### config.mk
export PLATFORM = asap7
export DESIGN_NAME = dma_desc_scheduler
export DESIGN_NICKNAME = d
export VERILOG_FILES = /design/src/rtl/dma_desc_scheduler.sv
export SDC_FILE = /design/constraint.sdc
export NUM_CORES = 1
export LEC_CHECK = 0
export BUFFER_PORTS_ARGS = -buffer_cell BUFx4_ASAP7_75t_R
export CAP_MARGIN = 20
export CORE_AREA = 3 3 24.3 24.5
export CORNER = TC
export DETAILED_ROUTE_END_ITERATION = 6
export DIE_AREA = 0 0 27.3 27.5
export GPL_ROUTABILITY_DRIVEN = 0
export PLACE_DENSITY = 0.75
export SLEW_MARGIN = 20
export SYNTH_ARGS = -nofsm -noshare
export SYNTH_HDL_FRONTEND = slang
export SYNTH_SLANG_ARGS = --single-unit
### constraint.sdc
# times in ps, capacitances in fF
create_clock -name clk -period 1220 [get_ports clk]
set_input_delay 122 -clock clk [delete_from_list [all_inputs] [get_ports clk]]
set_output_delay 122 -clock clk [all_outputs]
set_load 2 [all_outputs]
### src/rtl/dma_desc_scheduler.sv
// dma_desc_scheduler
//   Arbitrates DMA descriptors from one demand-miss source and NUM_PF
//   prefetch cores onto a single registered DMA descriptor slot. Demand has
//   priority. Prefetch cores share the remaining bandwidth round-robin, with
//   a starvation guard that forces one prefetch grant after STARVE_LIMIT
//   consecutive demand grants. An in-flight credit counter keeps
//   DEMAND_RESERVE slots for demand only. Completions are reported by
//   cpl_valid pulses.
//
// Ports
//   clk, rst_n             clock, asynchronous active-low reset
//   dem_valid/ready/desc   demand descriptor handshake
//   pf_valid/ready/desc    per-core prefetch handshake, core i at
//                          pf_desc[i*DESC_WIDTH +: DESC_WIDTH]
//   pf_enable              global prefetch throttle (0 = no prefetch grants)
//   out_valid/ready/desc   registered descriptor towards the DMA engine
//   out_src                0 = demand, i+1 = prefetch core i
//   cpl_valid              one pulse per completed transfer
//   inflight_cnt           outstanding descriptors, including the slot
//   err_underflow          sticky: completion seen with no outstanding work
module dma_desc_scheduler #(
  parameter int DESC_WIDTH     = 128,
  parameter int NUM_PF         = 4,
  parameter int MAX_INFLIGHT   = 8,
  parameter int DEMAND_RESERVE = 2,
  parameter int STARVE_LIMIT   = 15,
  parameter int CNT_WIDTH      = 8
) (
  input  logic                         clk,
  input  logic                         rst_n,
  input  logic                         dem_valid,
  output logic                         dem_ready,
  input  logic [DESC_WIDTH-1:0]        dem_desc,
  input  logic [NUM_PF-1:0]            pf_valid,
  output logic [NUM_PF-1:0]            pf_ready,
  input  logic [NUM_PF*DESC_WIDTH-1:0] pf_desc,
  input  logic                         pf_enable,
  output logic                         out_valid,
  input  logic                         out_ready,
  output logic [DESC_WIDTH-1:0]        out_desc,
  output logic [3:0]                   out_src,
  input  logic                         cpl_valid,
  output logic [CNT_WIDTH-1:0]         inflight_cnt,
  output logic                         err_underflow
);

  localparam logic [CNT_WIDTH-1:0] MAX_C    = CNT_WIDTH'(MAX_INFLIGHT);
  localparam logic [CNT_WIDTH-1:0] PF_LIM_C = CNT_WIDTH'(MAX_INFLIGHT - DEMAND_RESERVE);
  localparam logic [7:0]           STARVE_C = 8'(STARVE_LIMIT);
  localparam logic [3:0]           NUM_PF_C = 4'(NUM_PF);

  logic                  out_valid_q, out_valid_d;
  logic [DESC_WIDTH-1:0] out_desc_q,  out_desc_d;
  logic [3:0]            out_src_q,   out_src_d;
  logic [CNT_WIDTH-1:0]  inflight_q,  inflight_d;
  logic                  err_q,       err_d;
  logic [3:0]            rr_ptr_q,    rr_ptr_d;
  logic [7:0]            starve_q,    starve_d;
  // Low while in reset and for the first edge after release, so no
  // handshake can complete before the state registers are out of reset.
  logic                  rdy_en_q,    rdy_en_d;

  logic                  slot_free_s, dem_elig_s, pf_elig_s, pf_req_s;
  logic                  force_pf_s, dem_grant_s, pf_grant_s, any_grant_s;
  logic [3:0]            pf_win_s;
  logic                  pf_found_s;
  logic [NUM_PF-1:0]     pf_ready_s;

  // Eligibility, starvation override and grant decision.
  always_comb begin
    slot_free_s = !out_valid_q || out_ready;
    dem_elig_s  = rdy_en_q && slot_free_s && (inflight_q < MAX_C);
    pf_elig_s   = rdy_en_q && slot_free_s && pf_enable && (inflight_q < PF_LIM_C);
    pf_req_s    = pf_elig_s && (|pf_valid);
    force_pf_s  = (starve_q == STARVE_C) && pf_req_s;
    dem_grant_s = dem_valid && dem_elig_s && !force_pf_s;
    pf_grant_s  = !dem_grant_s && pf_req_s;
    any_grant_s = dem_grant_s || pf_grant_s;
  end

  // Round-robin search: first valid core at or after rr_ptr, with wrap.
  always_comb begin
    int idx;
    idx        = 0;
    pf_win_s   = 4'd0;
    pf_found_s = 1'b0;
    for (int k = 0; k < NUM_PF; k++) begin
      idx = int'(rr_ptr_q) + k;
      if (idx >= NUM_PF) begin
        idx = idx - NUM_PF;
      end else begin
        idx = idx;
      end
      if (!pf_found_s && pf_valid[idx]) begin
        pf_found_s = 1'b1;
        pf_win_s   = 4'(idx);
      end else begin
        pf_found_s = pf_found_s;
      end
    end
  end

  // One-hot prefetch ready for the winner, only when demand does not win.
  always_comb begin
    pf_ready_s = '0;
    for (int i = 0; i < NUM_PF; i++) begin
      pf_ready_s[i] = pf_grant_s && (pf_win_s == 4'(i));
    end
  end

  // Next state of the output slot, credits and arbitration state.
  always_comb begin
    out_valid_d = out_valid_q;
    out_desc_d  = out_desc_q;
    out_src_d   = out_src_q;
    inflight_d  = inflight_q;
    err_d       = err_q;
    rr_ptr_d    = rr_ptr_q;
    starve_d    = starve_q;
    rdy_en_d    = 1'b1;

    if (dem_grant_s) begin
      out_valid_d = 1'b1;
      out_desc_d  = dem_desc;
      out_src_d   = 4'd0;
    end else if (pf_grant_s) begin
      out_valid_d = 1'b1;
      out_desc_d  = pf_desc[pf_win_s*DESC_WIDTH +: DESC_WIDTH];
      out_src_d   = pf_win_s + 4'd1;
    end else if (slot_free_s) begin
      out_valid_d = 1'b0;
    end else begin
      out_valid_d = out_valid_q;
    end

    if (pf_grant_s) begin
      rr_ptr_d = ((pf_win_s + 4'd1) == NUM_PF_C) ? 4'd0 : (pf_win_s + 4'd1);
      starve_d = 8'd0;
    end else if (dem_grant_s && pf_req_s && (starve_q != STARVE_C)) begin
      starve_d = starve_q + 8'd1;
    end else begin
      starve_d = starve_q;
    end

    // A grant and a completion in the same cycle cancel out.
    if (any_grant_s && cpl_valid) begin
      inflight_d = inflight_q;
    end else if (any_grant_s) begin
      inflight_d = inflight_q + {{(CNT_WIDTH-1){1'b0}}, 1'b1};
    end else if (cpl_valid) begin
      if (inflight_q != '0) begin
        inflight_d = inflight_q - {{(CNT_WIDTH-1){1'b0}}, 1'b1};
      end else begin
        err_d = 1'b1;
      end
    end else begin
      inflight_d = inflight_q;
    end
  end

  // State registers.
  always_ff @(posedge clk or negedge rst_n) begin
    if (!rst_n) begin
      out_valid_q <= 1'b0;
      out_desc_q  <= '0;
      out_src_q   <= 4'd0;
      inflight_q  <= '0;
      err_q       <= 1'b0;
      rr_ptr_q    <= 4'd0;
      starve_q    <= 8'd0;
      rdy_en_q    <= 1'b0;
    end else begin
      out_valid_q <= out_valid_d;
      out_desc_q  <= out_desc_d;
      out_src_q   <= out_src_d;
      inflight_q  <= inflight_d;
      err_q       <= err_d;
      rr_ptr_q    <= rr_ptr_d;
      starve_q    <= starve_d;
      rdy_en_q    <= rdy_en_d;
    end
  end

  assign dem_ready     = dem_elig_s && !force_pf_s;
  assign pf_ready      = pf_ready_s;
  assign out_valid     = out_valid_q;
  assign out_desc      = out_desc_q;
  assign out_src       = out_src_q;
  assign inflight_cnt  = inflight_q;
  assign err_underflow = err_q;

endmodule

### asap7_excerpts/config.mk
# Some lines of asap7/config.mk
# The design's config.mk overrides what is set with ?=.
export DONT_USE_CELLS          = *x1p*_ASAP7* *xp*_ASAP7*
export DONT_USE_CELLS          += SDF* ICG*
export PLACE_DENSITY ?= 0.60
export MIN_ROUTING_LAYER       ?= M2
export MIN_CLK_ROUTING_LAYER   ?= M4
export MAX_ROUTING_LAYER       ?= M7
### asap7_excerpts/tech.lef
# Some lines of asap7/lef/asap7_tech_1x_201209.lef
LAYER M1
  TYPE ROUTING ;
  DIRECTION VERTICAL ;
  PITCH 0.036 ;
  WIDTH 0.018 ;
END M1
LAYER M2
  TYPE ROUTING ;
  DIRECTION HORIZONTAL ;
  WIDTH 0.018 ;
  PITCH 0.045 0.036 ;
END M2
LAYER M3
  TYPE ROUTING ;
  DIRECTION VERTICAL ;
  PITCH 0.036 ;
  WIDTH 0.018 ;
END M3
LAYER M4
  TYPE ROUTING ;
  DIRECTION HORIZONTAL ;
  PITCH 0.048 ;
  WIDTH 0.024 ;
END M4
LAYER M5
  TYPE ROUTING ;
  DIRECTION VERTICAL ;
  PITCH 0.048 ;
  WIDTH 0.024 ;
END M5
LAYER M6
  TYPE ROUTING ;
  DIRECTION HORIZONTAL ;
  PITCH 0.064 ;
  WIDTH 0.032 ;
END M6
LAYER M7
  TYPE ROUTING ;
  DIRECTION VERTICAL ;
  PITCH 0.064 ;
  WIDTH 0.032 ;
  TYPE ROUTING ;
  DIRECTION VERTICAL ;
END M7
# Some lines of asap7/lef/asap7sc7p5t_28_R_1x_220121a.lef
SITE asap7sc7p5t
  CLASS CORE ;
  SIZE 0.054 BY 0.270 ;
END asap7sc7p5t
### asap7_excerpts/setRC.tcl
# Some lines of asap7/setRC.tcl
# Resistance in kohm and capacitance in fF, per um of wire. Final timing uses extracted values instead.
set_layer_rc -layer M2 -resistance 4.62311E-02 -capacitance 1.84542E-01
set_layer_rc -layer M3 -resistance 3.63251E-02 -capacitance 1.53955E-01
set_layer_rc -layer M4 -resistance 2.03083E-02 -capacitance 1.89434E-01
set_layer_rc -layer M5 -resistance 1.93005E-02 -capacitance 1.71593E-01
set_layer_rc -layer M6 -resistance 1.18619E-02 -capacitance 1.76146E-01
set_layer_rc -layer M7 -resistance 1.25311E-02 -capacitance 1.47030E-01
set_wire_rc -signal -resistance 3.23151E-02 -capacitance 1.73323E-01
set_wire_rc -clock -resistance 5.13971E-02 -capacitance 1.44549E-01
### asap7_excerpts/cells.lib
/* Parts of the Liberty data used for synthesis and timing (excerpt, values as in the source). It
   holds, for a selection of cell families, the type with the most instances after synthesis of the
   first run. It also covers part of the worst setup path after synthesis of the first run. Some of
   that path's arcs have their delay table, with only the index points near the path's slews and
   loads. Of an arc's conditions, only those that set its delay on the path are kept. Units and
   nominal conditions, the same in each file, are given once. Everything else is left out. */
/* asap7/lib/NLDM/asap7sc7p5t_AO_RVT_TT_nldm_211120.lib.gz */
library (asap7sc7p5t_AO_RVT_TT_nldm_211120) {
  delay_model : table_lookup;
  capacitive_load_unit (1,ff);
  leakage_power_unit : "1pW";
  time_unit : "1ps";
  voltage_unit : "1V";
  input_threshold_pct_fall : 50;
  input_threshold_pct_rise : 50;
  nom_temperature : 25;
  nom_voltage : 0.7;
  output_threshold_pct_fall : 50;
  output_threshold_pct_rise : 50;
  slew_lower_threshold_pct_fall : 10;
  slew_lower_threshold_pct_rise : 10;
  slew_upper_threshold_pct_fall : 90;
  slew_upper_threshold_pct_rise : 90;
  operating_conditions (PVT_0P7V_25C) {
    process : 1;
    temperature : 25;
    voltage : 0.7;
  }
  lu_table_template (delay_template_7x7_x1) {
    variable_1 : input_net_transition;
    variable_2 : total_output_net_capacitance;
  }
  cell (AO21x1_ASAP7_75t_R) {
    area : 0.08748;
    leakage_power () {
      value : 121.333;
    }
    pin (Y) {
      direction : output;
      function : "(A1 * A2) + (B)";
      max_capacitance : 46.08;
    }
    pin (A1) {
      direction : input;
      capacitance : 0.556025;
    }
    pin (A2) {
      direction : input;
      capacitance : 0.57002;
    }
    pin (B) {
      direction : input;
      capacitance : 0.570737;
    }
  }
  cell (AO221x1_ASAP7_75t_R) {
    area : 0.1458;
    pin (Y) {
      direction : output;
      function : "(A1 * A2) + (B1 * B2) + (C)";
      max_capacitance : 46.08;
      timing () {
        related_pin : "B1";
        timing_sense : positive_unate;
        timing_type : combinational;
        when : "(A1 * !A2 * B2 * !C)";
        cell_fall (delay_template_7x7_x1) {
          index_1 ("20, 40, 80");
          index_2 ("0.72, 1.44");
          values ( \
            "30.8034, 34.3809", \
            "36.5942, 40.2273", \
            "44.5394, 48.2305" \
          );
        }
      }
    }
    pin (A1) {
      direction : input;
      capacitance : 0.47191;
    }
    pin (A2) {
      direction : input;
      capacitance : 0.437606;
    }
    pin (B1) {
      direction : input;
      capacitance : 0.517836;
    }
    pin (B2) {
      direction : input;
      capacitance : 0.484954;
    }
    pin (C) {
      direction : input;
      capacitance : 0.481658;
    }
  }
}
/* asap7/lib/NLDM/asap7sc7p5t_INVBUF_RVT_TT_nldm_220122.lib.gz */
library (asap7sc7p5t_INVBUF_RVT_TT_nldm_211120) {
  lu_table_template (delay_template_7x7_x1) {
    variable_1 : input_net_transition;
    variable_2 : total_output_net_capacitance;
  }
  cell (BUFx2_ASAP7_75t_R) {
    area : 0.0729;
    pin (Y) {
      direction : output;
      function : "A";
      max_capacitance : 92.16;
      timing () {
        related_pin : "A";
        timing_sense : positive_unate;
        timing_type : combinational;
        cell_rise (delay_template_7x7_x1) {
          index_1 ("20, 40, 80");
          index_2 ("2.88, 5.76, 11.52");
          values ( \
            "25.515, 31.5351, 43.0399", \
            "31.04, 37.1229, 48.6769", \
            "38.488, 44.615, 56.2311" \
          );
        }
      }
    }
    pin (A) {
      direction : input;
      capacitance : 0.534279;
    }
  }
  cell (BUFx3_ASAP7_75t_R) {
    area : 0.08748;
    pin (Y) {
      direction : output;
      function : "A";
      max_capacitance : 92.16;
      timing () {
        related_pin : "A";
        timing_sense : positive_unate;
        timing_type : combinational;
        cell_rise (delay_template_7x7_x1) {
          index_1 ("5, 10");
          index_2 ("5.76, 11.52, 23.04");
          values ( \
            "21.9643, 29.8402, 45.2127", \
            "23.7218, 31.6066, 46.9681" \
          );
        }
      }
    }
    pin (A) {
      direction : input;
      capacitance : 0.62959;
    }
  }
}
/* asap7/lib/NLDM/asap7sc7p5t_OA_RVT_TT_nldm_211120.lib.gz */
library (asap7sc7p5t_OA_RVT_TT_nldm_211120) {
  lu_table_template (delay_template_7x7_x1) {
    variable_1 : input_net_transition;
    variable_2 : total_output_net_capacitance;
  }
  cell (OA33x2_ASAP7_75t_R) {
    area : 0.1458;
    pin (Y) {
      direction : output;
      function : "(A1 * B1) + (A1 * B2) + (A1 * B3) + (A2 * B1) + (A2 * B2) + (A2 * B3) + (A3 * B1) + (A3 * B2) + (A3 * B3)";
      max_capacitance : 92.16;
      timing () {
        related_pin : "B1";
        timing_sense : positive_unate;
        timing_type : combinational;
        when : "(A1 * !A2 * !A3 * !B2 * !B3)";
        cell_rise (delay_template_7x7_x1) {
          index_1 ("5, 10, 20, 40");
          index_2 ("1.44, 2.88");
          values ( \
            "25.5251, 29.4044", \
            "27.024, 30.904", \
            "30.2877, 34.1727", \
            "36.7973, 40.6399" \
          );
        }
      }
    }
    pin (A1) {
      direction : input;
      capacitance : 0.515753;
    }
    pin (A2) {
      direction : input;
      capacitance : 0.48583;
    }
    pin (A3) {
      direction : input;
      capacitance : 0.550441;
    }
    pin (B1) {
      direction : input;
      capacitance : 0.548862;
    }
    pin (B2) {
      direction : input;
      capacitance : 0.529477;
    }
    pin (B3) {
      direction : input;
      capacitance : 0.585068;
    }
  }
  cell (OAI21x1_ASAP7_75t_R) {
    area : 0.11664;
    pin (Y) {
      direction : output;
      function : "(!A1 * !A2) + (!B)";
      max_capacitance : 46.08;
      timing () {
        related_pin : "B";
        timing_sense : negative_unate;
        timing_type : combinational;
        when : "(!A1 * A2)";
        cell_rise (delay_template_7x7_x1) {
          index_1 ("10, 20");
          index_2 ("0.72, 1.44, 2.88");
          values ( \
            "7.60253, 9.22537, 12.1412", \
            "10.0604, 12.2765, 15.8883" \
          );
        }
      }
    }
    pin (A1) {
      direction : input;
      capacitance : 1.1124;
    }
    pin (A2) {
      direction : input;
      capacitance : 0.952497;
    }
    pin (B) {
      direction : input;
      capacitance : 1.25069;
    }
  }
}
/* asap7/lib/NLDM/asap7sc7p5t_SEQ_RVT_TT_nldm_220123.lib */
library (asap7sc7p5t_SEQ_RVT_TT_nldm_220123) {
  cell (DFFASRHQNx1_ASAP7_75t_R) {
    area : 0.37908;
    leakage_power () {
      value : 288.555;
    }
    pin (QN) {
      direction : output;
      function : "IQN";
      max_capacitance : 46.08;
    }
    pin (CLK) {
      direction : input;
      capacitance : 0.462899;
    }
    pin (D) {
      direction : input;
      capacitance : 0.561679;
    }
    pin (RESETN) {
      direction : input;
      capacitance : 0.73979;
    }
    pin (SETN) {
      direction : input;
      capacitance : 1.07945;
    }
    ff (IQN,IQNN) {
      clear : "!SETN";
      clocked_on : "CLK";
      next_state : "!D";
      preset : "!RESETN";
    }
  }
}
/* asap7/lib/NLDM/asap7sc7p5t_SIMPLE_RVT_TT_nldm_211120.lib.gz */
library (asap7sc7p5t_SIMPLE_RVT_TT_nldm_211120) {
  lu_table_template (delay_template_7x7_x1) {
    variable_1 : input_net_transition;
    variable_2 : total_output_net_capacitance;
  }
  cell (AND2x2_ASAP7_75t_R) {
    area : 0.08748;
    leakage_power () {
      value : 149.786;
    }
    pin (Y) {
      direction : output;
      function : "(A * B)";
      max_capacitance : 92.16;
    }
    pin (A) {
      direction : input;
      capacitance : 0.483326;
    }
    pin (B) {
      direction : input;
      capacitance : 0.526322;
    }
  }
  cell (AND3x1_ASAP7_75t_R) {
    area : 0.08748;
    pin (Y) {
      direction : output;
      function : "(A * B * C)";
      max_capacitance : 46.08;
      timing () {
        related_pin : "C";
        timing_sense : positive_unate;
        timing_type : combinational;
        cell_rise (delay_template_7x7_x1) {
          index_1 ("10, 20, 40");
          index_2 ("1.44, 2.88, 5.76");
          values ( \
            "28.0267, 34.4878, 46.3021", \
            "29.7683, 36.2138, 48.0218", \
            "32.7618, 39.3041, 51.1692" \
          );
        }
      }
    }
    pin (A) {
      direction : input;
      capacitance : 0.589755;
    }
    pin (B) {
      direction : input;
      capacitance : 0.553015;
    }
    pin (C) {
      direction : input;
      capacitance : 0.55229;
    }
  }
  cell (NOR3x1_ASAP7_75t_R) {
    area : 0.16038;
    pin (Y) {
      direction : output;
      function : "(!A * !B * !C)";
      max_capacitance : 46.08;
      timing () {
        related_pin : "C";
        timing_sense : negative_unate;
        timing_type : combinational;
        cell_fall (delay_template_7x7_x1) {
          index_1 ("20, 40, 80");
          index_2 ("0.72, 1.44, 2.88");
          values ( \
            "16.862, 19.4781, 24.4035", \
            "22.7289, 25.9402, 31.5475", \
            "30.9844, 35.3639, 42.6859" \
          );
        }
      }
    }
    pin (A) {
      direction : input;
      capacitance : 1.31584;
    }
    pin (B) {
      direction : input;
      capacitance : 1.27821;
    }
    pin (C) {
      direction : input;
      capacitance : 1.2352;
    }
  }
}
Use of the excerpt's cells after synthesis of the first run:

Cells by type
* AO21x1: count 400, total area 34.992 sq um
* AND2x2: count 395, total area 34.555 sq um
* DFFASRHQNx1: count 155, total area 58.757 sq um
* BUFx2: count 108, total area 7.873 sq um
* BUFx3: count 30, total area 2.624 sq um
* AND3x1: count 20, total area 1.750 sq um
* AO221x1: count 4, total area 0.583 sq um
* OAI21x1: count 4, total area 0.467 sq um
* NOR3x1: count 1, total area 0.160 sq um
* OA33x2: count 1, total area 0.146 sq um
* types not in the excerpt (29): count 531, total area 48.012 sq um
* all cells: count 1649, total area 189.919 sq um

Slew, load and delay along the worst setup path after synthesis of the first run:

Ideal clock, no wire load.

* kind: input-to-output
* input arrival: 122.0 ps

Arcs
* BUFx3: timing arc A -> Y, edge in and out rise -> rise, input transition 0.0 ps, load capacitance 6.84 fF, arc delay 21.7 ps, arrival at the output 143.7 ps
* NOR3x1: timing arc C -> Y, edge in and out rise -> fall, input transition 24.1 ps, load capacitance 1.10 fF, arc delay 19.5 ps, arrival at the output 163.2 ps
* AO221x1: timing arc B1 -> Y, edge in and out fall -> fall, input transition 20.4 ps, load capacitance 1.25 fF, arc delay 33.5 ps, arrival at the output 196.7 ps
* OAI21x1: timing arc B -> Y, edge in and out fall -> rise, input transition 15.8 ps, load capacitance 0.54 fF, arc delay 8.5 ps, arrival at the output 205.3 ps
* OA33x2: timing arc B1 -> Y, edge in and out rise -> rise, input transition 17.9 ps, load capacitance 0.40 fF, arc delay 26.8 ps, arrival at the output 232.1 ps
* OA211x2: timing arc C -> Y, edge in and out rise -> rise, input transition 9.2 ps, load capacitance 2.52 fF, arc delay 31.2 ps, arrival at the output 263.3 ps
* AND3x2: timing arc A -> Y, edge in and out rise -> rise, input transition 19.0 ps, load capacitance 5.01 fF, arc delay 40.2 ps, arrival at the output 303.6 ps
* BUFx2: timing arc A -> Y, edge in and out rise -> rise, input transition 30.3 ps, load capacitance 5.55 fF, arc delay 34.0 ps, arrival at the output 337.5 ps
* AND3x1: timing arc C -> Y, edge in and out rise -> rise, input transition 28.3 ps, load capacitance 2.00 fF, arc delay 33.5 ps, arrival at the output 371.1 ps

* data arrival time: 371.1 ps
* required time: 1098.0 ps
* setup slack: 726.9 ps

==> impl_results.md, run 1 <==
* Internal Dissipation at 334 uW
* Count of clock tree sinks at approximately 160
* Critical setup path kind: reg2out
* Area of the core at 448 um^2
* H-tree depth at 4
* Total CTS buffers at 17
* CTS tree: built
* Vias in the first global route at roughly 18000
* Share of synthesized area occupied by flip-flops and latches at a little under a third
* Setup tns final at 0 ps
* Worst Hold Class: in2async
* Fmax at ~1200 MHz
* Cell breakdown of the critical path: AND2x2, AND2x2, AO221x2, BUFx10, BUFx24, AND3x1, BUFx4
* Number of violations reported at the end of detailed-routing iteration 0 at roughly 600
* Share of flip-flops with an asynchronous set or reset at 100%
* Die span in y at ~28 um
* Crit path largest cell delay at between 100 and 150 ps
* Residual DRC count at 0
* Final Critical Period at between 800 and 900 ps
* Clock transition time at the flip-flop clock pins of the worst setup and hold paths at approximately 13 ps
* Diode insertion count for antenna repair at 0
* Drt first pass iters at 4
* Yosys warning total at 1
* Global-route wire length before repair at about 13000 um
* Initial core utilization at 42.4%
* Max-slew headroom at around 17%
* Clock Latency Late Sink at approximately 80 ps
* Post-CTS Setup Inserts at 0
* Static Leakage at 0.277 uW
* Combinational group share of total power at a little over two fifths
* CP endpoint kind: primary output
* RSZ-0062 raised after global routing: false
* Number of vias after detailed routing at ~20000
* Avg Synthesized Cell Area at between 0.1 and 0.15 um^2
* Fraction of final layout cells sized beyond drive strength 1 at approximately 56%
* Fraction of power consumed by sequential logic at 21.3%
* Worst hold-check slack at about 54 ps
* Mapped Cells at 1649
* Aggregate global-route resource usage at about 15%
* Detailed-route wire length at a little under 10000 um
* Count of nets left with antenna violations after detail routing at 0
* Cell repeated most along the worst path: AND2x2
* Number of endpoints with negative hold slack in the final report at 0
* Post-Route Skew at 7.25 ps
* IR Drop Worst-Case VDD at around 1.5 mV
* Deepest clock path buffer count at 2
* Vias per cell at between 7 and 8
* Nature of the critical path startpoint: flop
* Post-synthesis instance area at 190 um^2
* Critical path peak fanout at 90
* FP Rows at 78
* DIE WIDTH at between 20 and 30 um
* Critical-path top delay cell: DFFASRHQNx1
* Worst EP arrival at between 600 and 700 ps
* Number of fill cells in the layout at around 2500
* Tot Pwr at a little under 500 uW
* Switching pwr at approximately 160 uW
* Status: completed
* Placed wire-length estimate at slightly below 8000 um
* Hold-fix buffer count after cts at 0
* Main flop type after synthesis: DFFASRHQNx1
* Post-synthesis cell type with the largest combined area: DFFASRHQNx1
* Area added between synthesis and finish at 47.8%
* Sw Share at roughly a third
* Worst Path Required at approximately 1100 ps
* Final setup fails at 0
* Library cells used by synthesis at 39
* Number of max-cap violations at 0
* Most common cell in the netlist: AO21x1
* Leading post-synthesis cells by cell area: DFFASRHQNx1 (31%), AO21x1 (18%), AND2x2 (18%), AO32x1 (8.2%), OA21x2 (7.4%)
* Post-cts resize count at 0
* Commonest cells in the netlist: AO21x1 (400), AND2x2 (395), DFFASRHQNx1 (155)
* Period utilization at between 60 and 70%
* Nets at 3137
* Average detailed-routed wire length per instance at about 3.6 um
* Clk network pwr share at between 30% and 40%
* #FFs+latches synth at around 160
* Clk Tree Root Cell: BUFx8
* Overflow left after global routing at 0
* Die footprint at between 700 and 800 um^2
* Maximum number of pins on one net before global-route repair at about 210
* Transition at the pin with the smallest max-transition slack at 267 ps
* Num ports at between 700 and 800
* Area share of the leading cell type in the synthesized netlist at between 30% and 40%
* Power per unit of standard cell area at 1750 nW/um^2
* Final count of pins violating max slew at 0
* Port Buf Inserts at 796
[power by group through the flow]
stage	Clock [uW]	Sequential (uW)	Combinational [uW]
global route	185	105	215
finish	179	105	207
detailed placement	0	107	203
global placement	0	106	202
floorplan	0	106	124
CTS	180	105	204
[layout make-up]
class / count / area, um^2 / share of cell area, %
multi-input combinational: 1187 / 112 / 39.9
timing repair buffer: 814 / 84.9 / 30.2
sequential: 155 / 58.8 / 20.9
inverter: 155 / 6.84 / 2.44
tie: 156 / 6.82 / 2.43
clock buffer: 20 / 5.89 / 2.10
tap: 156 / 4.55 / 1.62
clock inverter: 12 / 1.06 / 0.379
[sequential cells by signal, indices dropped and copies added (netlist names)]
register / cells
out_valid: 1
out_desc: 128
out_src: 4
rr_ptr_q: 4
inflight_cnt: 8
rdy_en_q: 1
err_underflow: 1
starve_q: 8
[path summary, 6_finish.rpt]
kind	slack [ps]	to	startpoint	cells after the start
setup / recovery	412	pf_ready[0]	rr_ptr_q[1]$_DFFE_PN0P_	7
hold / removal	54	out_desc[29]$_DFFE_PN0P_	rst_n	1
setup reg to reg	542	out_desc[72]$_DFFE_PN0P_	rr_ptr_q[1]$_DFFE_PN0P_	9
hold reg to reg	56	err_underflow$_DFFE_PN0P_	err_underflow$_DFFE_PN0P_	1
max in group asynchronous	947	out_desc[47]$_DFFE_PN0P_	rst_n	3
min in group clk	56	err_underflow$_DFFE_PN0P_	err_underflow$_DFFE_PN0P_	1
[through the flow]
| step | instances | area (um^2) | setup WS, ps | util (%) |
|---|---|---|---|---|
| 2_1_floorplan | 1804 | 197 | 727 | - |
| 3_3_place_gp | 2618 | 272 | 510 | 60.6 |
| 3_5_place_dp | 2618 | 272 | 509 | 60.6 |
| 4_1_cts | 2650 | 279 | 446 | 62.2 |
| 5_1_grt | 2655 | 281 | 410 | 62.6 |
| 6_report | 2655 | 281 | 412 | 62.6 |
[routing by layer]
| metal | wire [um] | up-vias | global-route usage, % |
|---|---|---|---|
| M7 | 1 | - | 0 |
| M6 | 0 | 16 | 0 |
| M5 | 1620 | 24 | 14.0 |
| M4 | 1940 | 602 | 12.0 |
| M3 | 3580 | 1943 | 23.1 |
| M2 | 2540 | 10474 | 25.5 |
| M1 | - | 7213 | - |
[worst max-delay path: cells and delay by family (launching register included)]
family	cells	cell delay (ps)
simple gates	3	117
flops	1	119
buf+inv	3	159
compound gates	1	89
[cells in the final DEF, fill, tap and decap left out, types with 6 or more instances in the layout]
cell type      n
BUFx4        796
NOR2x1        16
NAND2x1       18
AO21x1       400
BUFx3          8
DFFASRHQNx1  155
OR3x1         12
OA21x2       138
AND3x1        20
BUFx16f       17
TIEHIx1      156
OR2x2          9
AND2x2       395
INVx3          6
AO32x1       134
INVx1        152
[kinds of logic after synthesis]
family | after synthesis | share of synthesized area (%)
xor gates and xnor gates | 5 | 0.430
and+or+nand+nor | 483 | 22.4
other | 1 | 0.0230
buffers and inverters | 306 | 10.2
DFF | 155 | 30.9
AOI/OAI and AO/OA | 698 | 35.9
adders and majority gates | 1 | 0.107
(Power assumes the default switching activity.)
==> run 2, diff against run 1 <==
==> constraint.sdc (replaced) <==
# times in ps, capacitances in fF
create_clock -name clk -period 830 [get_ports clk]
set_input_delay 83 -clock clk [delete_from_list [all_inputs] [get_ports clk]]
set_output_delay 83 -clock clk [all_outputs]
set_load 2 [all_outputs]
==> run 2 against run 1 <==
Global-route usage about the same; non-clock buffer count is 2 higher; worst setup slack got worse by 190 ps; wire length fell by 0.37%; cell area hardly changed; clock skew decreased by 0.39 ps; cell count about the same; clock power rose by 45%; largest cell class unchanged; clock-buffer cell count down 2; first-iteration DRC count is 17% lower; critical endpoint is now pf_ready[3]; critical path type unchanged; sequential cell count unchanged; critical path depth is the same.
==> impl_results.md, run 2 (synthesized netlist as in run 1, its figures left out) <==
* Final count of pins violating max slew at 0 (unchanged)
* Global-route wire length before repair at 13000 um (about the same)
* Port Buf Inserts at 796 (unchanged)
* Cell repeated most along the worst path: AO21x1 (was AND2x2)
* Critical path peak fanout at 31 (was 90)
* CP endpoint kind: primary output (unchanged)
* Setup tns final at 0 ps (unchanged)
* Area added between synthesis and finish at 47.7% (was 47.8%)
* Post-Route Skew at 6.86 ps (was 7.25 ps)
* Final setup fails at 0 (unchanged)
* Area of the core at 448 um^2 (unchanged)
* Fmax at ~1600 MHz
* IR Drop Worst-Case VDD at 1.68 mV (was 1.49 mV)
* Setup slack of the worst register-to-register path at 286 ps (was 542 ps)
* Critical-path top delay cell: DFFASRHQNx1 (unchanged)
* Most common cell after layout, fill and taps aside: BUFx4 (unchanged)
* RSZ-0062 raised after global routing: false (unchanged)
* Critical setup path kind: reg2out (unchanged)
* Static Leakage at 0.276 uW (was 0.277 uW)
* H-tree depth at 4 (unchanged)
* Combinational group share of total power at 42.2% (about the same)
* Count of nets left with antenna violations after detail routing at 0 (unchanged)
* Max-slew headroom at 26.8% (was 16.5%)
* Number of violations reported at the end of detailed-routing iteration 0 at 490 (was 588)
* Status: completed (unchanged)
* Sw Share at 32.8% (was 32.0%)
* Number of max-cap violations at 0 (unchanged)
* Post-CTS Setup Inserts at 0 (unchanged)
* Fraction of power consumed by sequential logic at 21.5% (was 21.3%)
* Startpoint of the most critical register-to-register path: rr_ptr_q[0]$_DFFE_PN0P_ (was rr_ptr_q[1]$_DFFE_PN0P_)
* Max FFs per register at 128 (unchanged)
* Fraction of final layout cells sized beyond drive strength 1 at 56.3% (was 56.2%)
* Nature of the critical path startpoint: flop (unchanged)
* Deepest clock path buffer count at 2 (unchanged)
* Clk network pwr share at 36.3% (was 36.5%)
* Final Critical Period at 607 ps
* Clock Latency Late Sink at 81 ps (was 80 ps)
* Number of standard cells in the layout, taps in and fillers out at 2657 (was 2655)
* Launch point of the worst path: rr_ptr_q[1]$_DFFE_PN0P_ (unchanged)
* Number of endpoints with negative hold slack in the final report at 0 (unchanged)
* Initial core utilization at 42.4% (unchanged)
* CTS tree: built (unchanged)
* Post-cts resize count at 0 (unchanged)
* Clock transition time at the flip-flop clock pins of the worst setup and hold paths at 14 ps (was 13 ps)
* Overflow left after global routing at 0 (unchanged)
* Die span in y at 27.5 um (unchanged)
* Num ports at 797 (unchanged)
* Residual DRC count at 0 (unchanged)
* Placed wire-length estimate at 7980 um (was 7960 um)
* Commonest cells after routing, fill and taps aside: BUFx4 (796), AO21x1 (400), AND2x2 (395) (unchanged)
* Total CTS buffers at 17 (unchanged)
* Number of instances in the placed design at 2623 (was 2618)
* Internal Dissipation at 481 uW (was 334 uW)
* Diode insertion count for antenna repair at 0 (unchanged)
* Power per unit of standard cell area at 2550 nW/um^2 (was 1750 nW/um^2)
* Vias per cell at 7.57 (was 7.64)
* Average detailed-routed wire length per instance at 3.63 um (was 3.65 um)
* Nets at 3139 (was 3137)
* Period utilization at approximately 73%
* Detailed-route wire length at 9650 um (was 9680 um)
* DIE WIDTH at 27.3 um (unchanged)
* Drt first pass iters at 4 (unchanged)
* Die footprint at 751 um^2 (unchanged)
* M4 wire length at 2030 um (was 1940 um)
* Number of vias after detailed routing at 20125 (was 20272)
* Switching pwr at 235 uW (was 157 uW)
* Crit path largest cell delay at 123 ps (was 119 ps)
* M3 wirelength from detailed routing at 3520 um (was 3580 um)
* Cell breakdown of the critical path: INVx2, AO21x1, AO21x1, AOI22x1, BUFx6f, AND3x1, BUFx4 (was AND2x2, AND2x2, AO221x2, BUFx10, BUFx24, AND3x1, BUFx4)
* Worst Path Required at 747 ps (was 1098 ps)
* Transition at the pin with the smallest max-transition slack at 234 ps (was 267 ps)
* Worst EP arrival at 524 ps (was 686 ps)
* Clk Tree Root Cell: BUFx8 (unchanged)
* Vias in the first global route at 18535 (was 18259)
* DRT M2 WL at 2470 um (was 2540 um)
* Count of clock tree sinks at 155 (unchanged)
* Hold-fix buffer count after cts at 0 (unchanged)
* Maximum number of pins on one net before global-route repair at 104 (was 206)
* Worst Hold Class: in2async (unchanged)
* FP Rows at 78 (unchanged)
* Aggregate global-route resource usage at 14.7% (about the same)
[run 2: critical path: cells and delay by family, from the launching register on]
family	cells	cell delay (ps)
buffers and inverters	3	123
AND/OR/NAND/NOR	1	30
flip-flops	1	123
AO/OA/AOI/OAI	3	158
[run 2: final cells by class]
type                            instances  area (um^2)
Clock buffer                           18         5.48
Fill cell                            2486          168
Clock inverter                         14         1.98
Sequential cell                       155         58.8
Timing Repair Buffer                  816         84.2
Tie cell                              156         6.82
Tap cell                              156         4.55
Inverter                              155         6.84
Multi-Input combinational cell       1187          112
[run 2: final timing paths]
check / end / depth (start not counted)
max in group asynchronous: out_desc[34]$_DFFE_PN0P_ / 3
setup reg to reg: out_desc[18]$_DFFE_PN0P_ / 8
hold reg to reg: out_src[3]$_DFFE_PN0P_ / 1
hold / removal: out_desc[40]$_DFFE_PN0P_ / 1
setup / recovery: pf_ready[3] / 7
min in group clk: out_valid$_DFFE_PN0P_ / 2
[run 2: per-layer routing]
metal  vias up  global-route usage [%]  share of wire, %
M1        7217                       -                 -
M2       10267                    24.8                26
M3        1981                    22.7                36
M4         630                    12.6                21
M5          24                    14.4                17
M6           6                       0             0.052
M7           -                       0                 0
[run 2: power by group through the flow]
stage	logic (uW)	registers, uW	clock network, uW
after floorplan	183	155	0
after global placement	298	156	0
after detailed placement	299	157	0
after CTS	300	154	262
after global routing	314	154	270
final	302	154	260
[run 2: stage by stage]
stage | util [%] | area (um^2) | power [uW] | hold slack [ps] | worst slack [ps]
3_5_place_dp | 60.8 | 272 | 456 | 55.6 | 297
4_1_cts | 62.4 | 280 | 716 | 15.1 | 220
2_1_floorplan | - | 197 | 338 | 53.7 | 415
6_report | 62.6 | 280 | 716 | 11.3 | 223
3_3_place_gp | 60.8 | 272 | 454 | 56.2 | 301
5_1_grt | 62.6 | 280 | 737 | 7.14 | 201
